## src/rtl/aes128_key_expand.sv

```systemverilog
// AES-128 key schedule generator (FIPS-197 key expansion).
// Builds one round key per clock from a latched cipher key and keeps the full
// 11-key bundle stable until the next accepted start.
// Round key r sits at o_Key[1407-128r -: 128], so round key 0 occupies the top slot.
module aes128_key_expand #(
  parameter int NR = 10
) (
  input  logic                  i_Clk,
  input  logic                  i_Rst,
  input  logic [127:0]          i_Key,
  input  logic                  i_fStart,
  output logic [128*(NR+1)-1:0] o_Key,
  output logic                  o_fBusy,
  output logic                  o_fDone,
  output logic                  o_fKeyValid
);

  // Forward S-box, byte 0x00 in the most significant position.
  localparam logic [2047:0] SBOX = {
    128'h637c777bf26b6fc53001672bfed7ab76,
    128'hca82c97dfa5947f0add4a2af9ca472c0,
    128'hb7fd9326363ff7cc34a5e5f171d83115,
    128'h04c723c31896059a071280e2eb27b275,
    128'h09832c1a1b6e5aa0523bd6b329e32f84,
    128'h53d100ed20fcb15b6acbbe394a4c58cf,
    128'hd0efaafb434d338545f9027f503c9fa8,
    128'h51a3408f929d38f5bcb6da2110fff3d2,
    128'hcd0c13ec5f974417c4a77e3d645d1973,
    128'h60814fdc222a908846eeb814de5e0bdb,
    128'he0323a0a4906245cc2d3ac629195e479,
    128'he7c8376d8dd54ea96c56f4ea657aae08,
    128'hba78252e1ca6b4c6e8dd741f4bbd8b8a,
    128'h703eb5664803f60e613557b986c11d9e,
    128'he1f8981169d98e949b1e87e9ce5528df,
    128'h8ca1890dbfe6426841992d0fb054bb16
  };

  localparam logic [3:0] LAST_ROUND = 4'(NR);

  typedef enum logic [1:0] {
    IDLE   = 2'd0,
    EXPAND = 2'd1,
    DONE   = 2'd2
  } state_t;

  state_t       state;
  state_t       state_next;
  logic [3:0]   round;
  logic [7:0]   rcon;
  logic [127:0] w;
  logic [127:0] w_next;
  logic [31:0]  rot_word;
  logic [31:0]  t;
  logic [31:0]  n0;
  logic [31:0]  n1;
  logic [31:0]  n2;
  logic [31:0]  n3;

  // Byte a is stored at bit offset 8*(255-a), which is {~a, 3'b000}.
  function automatic logic [7:0] sub_byte(input logic [7:0] b);
    logic [10:0] lo;
    lo = {~b, 3'b000};
    return SBOX[lo +: 8];
  endfunction

  function automatic logic [31:0] sub_word(input logic [31:0] x);
    return {sub_byte(x[31:24]), sub_byte(x[23:16]), sub_byte(x[15:8]), sub_byte(x[7:0])};
  endfunction

  // Multiply by x in GF(2^8) with the AES reduction polynomial.
  function automatic logic [7:0] xtime(input logic [7:0] b);
    return {b[6:0], 1'b0} ^ (b[7] ? 8'h1b : 8'h00);
  endfunction

  // One round of the schedule: derive the next four words from the current ones.
  always_comb begin
    rot_word = {w[23:0], w[31:24]};
    t        = sub_word(rot_word) ^ {rcon, 24'h000000};
    n0       = w[127:96] ^ t;
    n1       = w[95:64]  ^ n0;
    n2       = w[63:32]  ^ n1;
    n3       = w[31:0]   ^ n2;
    w_next   = {n0, n1, n2, n3};
  end

  // State register.
  always_ff @(posedge i_Clk or negedge i_Rst) begin
    if (!i_Rst) begin
      state <= IDLE;
    end else begin
      state <= state_next;
    end
  end

  // Next-state logic; busy and done are decoded straight from the state.
  always_comb begin
    state_next = state;
    o_fBusy    = 1'b0;
    o_fDone    = 1'b0;
    case (state)
      IDLE: begin
        if (i_fStart) begin
          state_next = EXPAND;
        end
      end
      EXPAND: begin
        o_fBusy = 1'b1;
        if (round == LAST_ROUND) begin
          state_next = DONE;
        end
      end
      DONE: begin
        o_fDone    = 1'b1;
        state_next = IDLE;
      end
      default: begin
        state_next = IDLE;
      end
    endcase
  end

  // Datapath: latch the key on start, then write one round-key slot per clock.
  always_ff @(posedge i_Clk or negedge i_Rst) begin
    if (!i_Rst) begin
      round       <= 4'd0;
      rcon        <= 8'h01;
      w           <= '0;
      o_Key       <= '0;
      o_fKeyValid <= 1'b0;
    end else begin
      case (state)
        IDLE: begin
          if (i_fStart) begin
            o_Key[128*NR +: 128] <= i_Key;
            w                    <= i_Key;
            round                <= 4'd1;
            rcon                 <= 8'h01;
            o_fKeyValid          <= 1'b0;
          end
        end
        EXPAND: begin
          w    <= w_next;
          rcon <= xtime(rcon);
          for (int r = 1; r <= NR; r++) begin
            if (round == 4'(r)) begin
              o_Key[128*(NR-r) +: 128] <= w_next;
            end
          end
          if (round == LAST_ROUND) begin
            round       <= 4'd0;
            o_fKeyValid <= 1'b1;
          end else begin
            round <= round + 4'd1;
          end
        end
        default: begin
          round <= round;
        end
      endcase
    end
  end

endmodule
```

## config.mk

```make
export PLATFORM = ihp-sg13g2
export DESIGN_NAME = aes128_key_expand
export DESIGN_NICKNAME = d
export VERILOG_FILES = /design/src/rtl/aes128_key_expand.sv
export SDC_FILE = /design/constraint.sdc
export NUM_CORES = 2
export LEC_CHECK = 0
export ABC_AREA = 1
export BUFFER_PORTS_ARGS = -buffer_cell sg13g2_buf_2
export CORE_MARGIN = 17
export CORE_UTILIZATION = 30
export CTS_CLUSTER_DIAMETER = 200
export DETAILED_ROUTE_END_ITERATION = 8
export RECOVER_POWER = 50
export SYNTH_ARGS = -nofsm -noshare
export SYNTH_HDL_FRONTEND = slang
export SYNTH_SLANG_ARGS = --single-unit
```

## constraint.sdc

```tcl
create_clock -name i_Clk -period 1.6 [get_ports i_Clk]
set_input_delay 0.24 -clock i_Clk [delete_from_list [all_inputs] [get_ports i_Clk]]
set_output_delay 0.24 -clock i_Clk [all_outputs]
set_load 0.02 [all_outputs]
```

==> impl_metrics.toml <==
[min_path]
class_of_the_tightest_hold_or_removal_check = "primary input to flip-flop"
min_from = "i_Key[51]"

[route]
drtIter0Drc = 6894
antenna_left = 0
via_total_after_detailed_routing = 80100
post_drt_wl_per_cell_um = 42.6
drt-metal2-wl_mm = 233
wl_mm = 539
viasPerCell = 6.33
wl_metal4_mm = 44.4
drt_first_pass_iters = 6
drt_drc_violations_left = 0
metal3WireLength_mm = 256
top_signal_layer_used = "Metal5"

[logic_synthesis]
synthesized_instance_count = 8500
ys_seq_area_share_pct = 56.1
synth.yosys.warnings = 1
synth_area_um2 = 135000
ys_top_cells_by_area = "dfrbpq_1 (56%), a21oi_1 (10%), nor2_1 (7.5%), nand2_1 (5.5%), o21ai_1 (4.7%)"
post_synth_num_cell_types = 34
netlist.top_cell.by_area = "dfrbpq_1"
synth_nets = 8631
synth_top_cell_area_share_pct = 56.1
synth_seq_cells = 1551
post-synth-top-count-cell = "dfrbpq_1"
synthFlopType = "dfrbpq_1"
post_synth.cell_area_avg_um2 = 15.9
post_synth_most_frequent_cells = "dfrbpq_1 (1551), a21oi_1 (1494), nor2_1 (1397)"

[place]
dp.cells = 11900
port_buffers = 1541
finalWeightedCongestion = 0.685
dp_hpwl_mm = 442

[status]
outcome = "finished, violations left"
violations = "max-fanout violations, negative setup slack"

[critical_path]
cpPeakStageDelay_ns = 0.24
cp_data_arrival_time_ns = 2.70
timing.critical_path.from_type = "flip-flop"
cp_max_fo = 6
cpMaxStageDelayCell = "dfrbpq_2"
critical_path.startpoint = "w[10]"
r2r_start = "w[10]"
crit_chain = "buf_8 -> nand2_1 -> buf_4 -> inv_4 -> nand2_1 -> buf_1 -> nand3_1 -> a21o_1 -> nand3_1 -> nand3_1 -> nand3_1 -> nand2_2 -> nand2_2 -> nand2_2 -> xnor2_1 -> buf_2 -> buf_2 -> buf_8 -> buf_16 -> buf_16 -> a21oi_2"
critical_path_required_ns = 1.93
worstSetupEndpointType = "flip-flop"
timing_worst_setup_path_type = "flip-flop to flip-flop"
cpMostUsedCell = "nand3_1"

[final_layout]
fin_util_pct = 42.9
share_of_cells_above_drive_strength_1_pct = 28.4
flow.area_growth_from_synthesis_pct = 42.3
final_nets = 12800
finish.cell_count_without_fillers = 12700

[clock_tree]
later_pin_clock_latency_in_the_skew_report_ns = 0.47
cts.clk_slew.worst_paths_ns = 0.03
clock_sink_count = 1551
cts_buffers = 245
clk_root_buffer_cell = "buf_16"
cts-root-to-sink-buffers = 4
cts.htree.levels = 5
tritoncts = "done"

[timing]
timing_worst_slew_pin_value_ns = 0.705
worst_slew_margin_rel_pct = 71.9
report.final.slew_viol_count = 0
fanout_violations = 1
clock.fmax_mhz = 423
final_min_period_over_clock_period_pct = 148
rsz0062_at_grt = "true"
finalHoldWorstSlack_ns = 0.0907
final-hold-violation-count = 0
report.final.setup_viol = 1978
timing.final.crit_period_ns = 2.37
fin_skew_ns = 0.0428
worst_slack_ns = -0.766

[floorplanning]
die-area_um2 = 498000
die_h_um = 706
floorplan.io_pins = 1542
coreArea_um2 = 449000
tap-cell-count = 0
die_w_um = 706
floorplan.initialDensity_pct = 30.1
placement_rows = 177

[global_route]
number_of_global_route_vias_before_repair = 76600
grt_max_degree = 17
grt_pass1_wl_mm = 720
grt.total_usage_pct = 13.2
grt_antenna_before_repair = 16
grt_overflow_total = 0

[job]
timing.max_cap.violations = 0
critical path: cells and delay by family (launching register included):
kind,cells,cell delay [ns]
simple gates,9,0.84
compound gates,2,0.21
flops,1,0.24
buf+inv,9,0.83
xor+xnor,1,0.11
layout by cell type (no fill, tap or decap), types with 16 or more instances in the layout:
| cell type | Yosys | routed |
|---|---|---|
| buf_16 | 5 | 364 |
| inv_2 | 50 | 45 |
| nor2_1 | 1397 | 1335 |
| inv_1 | 476 | 458 |
| buf_8 | 93 | 454 |
| dfrbpq_2 | 0 | 16 |
| nand3_1 | 492 | 492 |
| xnor2_1 | 28 | 28 |
| inv_4 | 17 | 27 |
| a21o_1 | 23 | 23 |
| a22oi_1 | 16 | 16 |
| nand2_2 | 288 | 534 |
| buf_1 | 419 | 2252 |
| dlygate4sd3_1 | 0 | 109 |
| a21oi_2 | 8 | 333 |
| nand2b_1 | 31 | 30 |
| nand2_1 | 1033 | 787 |
| buf_2 | 100 | 1469 |
| nor2_2 | 60 | 122 |
| nor3_1 | 41 | 29 |
| inv_8 | 9 | 23 |
| mux2_1 | 27 | 27 |
| buf_4 | 74 | 188 |
| dfrbpq_1 | 1551 | 1535 |
| a21oi_1 | 1494 | 1169 |
| nand3b_1 | 16 | 16 |
| o21ai_1 | 707 | 707 |
state kept, by name, summed over array words and instances, names as in the netlist:
signal,cells
o_Key,1408
o_fKeyValid,1
state,2
w,128
rcon,8
round,4
final cells by class:
class	instances	area, µm²
sequential	1551	76000
multi-input combinational	5706	51700
antenna	2	10.9
fill	27000	257000
inverter	552	3600
timing repair buffer	4586	50100
clock buffer	250	11300
clock inverter	4	34.5
cell families after synthesis:
| family | Yosys count | synth area share, % |
|---|---|---|
| buffers and inverters | 1243 | 7.94 |
| DFF | 1551 | 56.1 |
| and+or+nand+nor | 3399 | 20.1 |
| AOI/OAI and AO/OA | 2248 | 15.2 |
| muxes | 27 | 0.362 |
| xor gates and xnor gates | 32 | 0.343 |
metrics by stage:
stage                      TNS, ns  cell area (µm²)  setup slack [ns]
after floorplan             -40.99           137000            -0.179
after global placement     -791.38           173000            -0.897
after detailed placement  -1016.54           173000            -0.911
after CTS                  -603.71           190000            -0.656
after global routing       -900.55           193000            -0.840
final                      -819.46           193000            -0.766
per-layer routing:
metal / GRT usage, % / vias up
Metal2: 28.4 / 38100
Metal5: 0.249 / -
Metal4: 1.75 / 325
Metal1: - / 37400
Metal3: 23.1 / 4241
path summary, 6_finish.rpt:
kind                                to  slack, ns  cells past startpoint
min in group asynchronous   o_Key[281]       0.36                      2
min reg2reg                 o_Key[494]       0.29                      2
max reg2reg                 o_Key[563]      -0.77                     21
max                         o_Key[563]      -0.77                     21
min                        o_Key[1331]       0.09                      3
max in group asynchronous    o_Key[97]      -0.33                      6
repair_timing:
item,CTS,global route
setup endpoints to repair,1409,1419
pin swaps,163,355
resized for setup,323,534
hold endpoints to repair,112,1
hold buffers,108,1
setup buffers,160,224
Power is left out: the tool's default activity adds up to more than one toggle a clock period on the data nets, which glitch-free logic cannot reach.
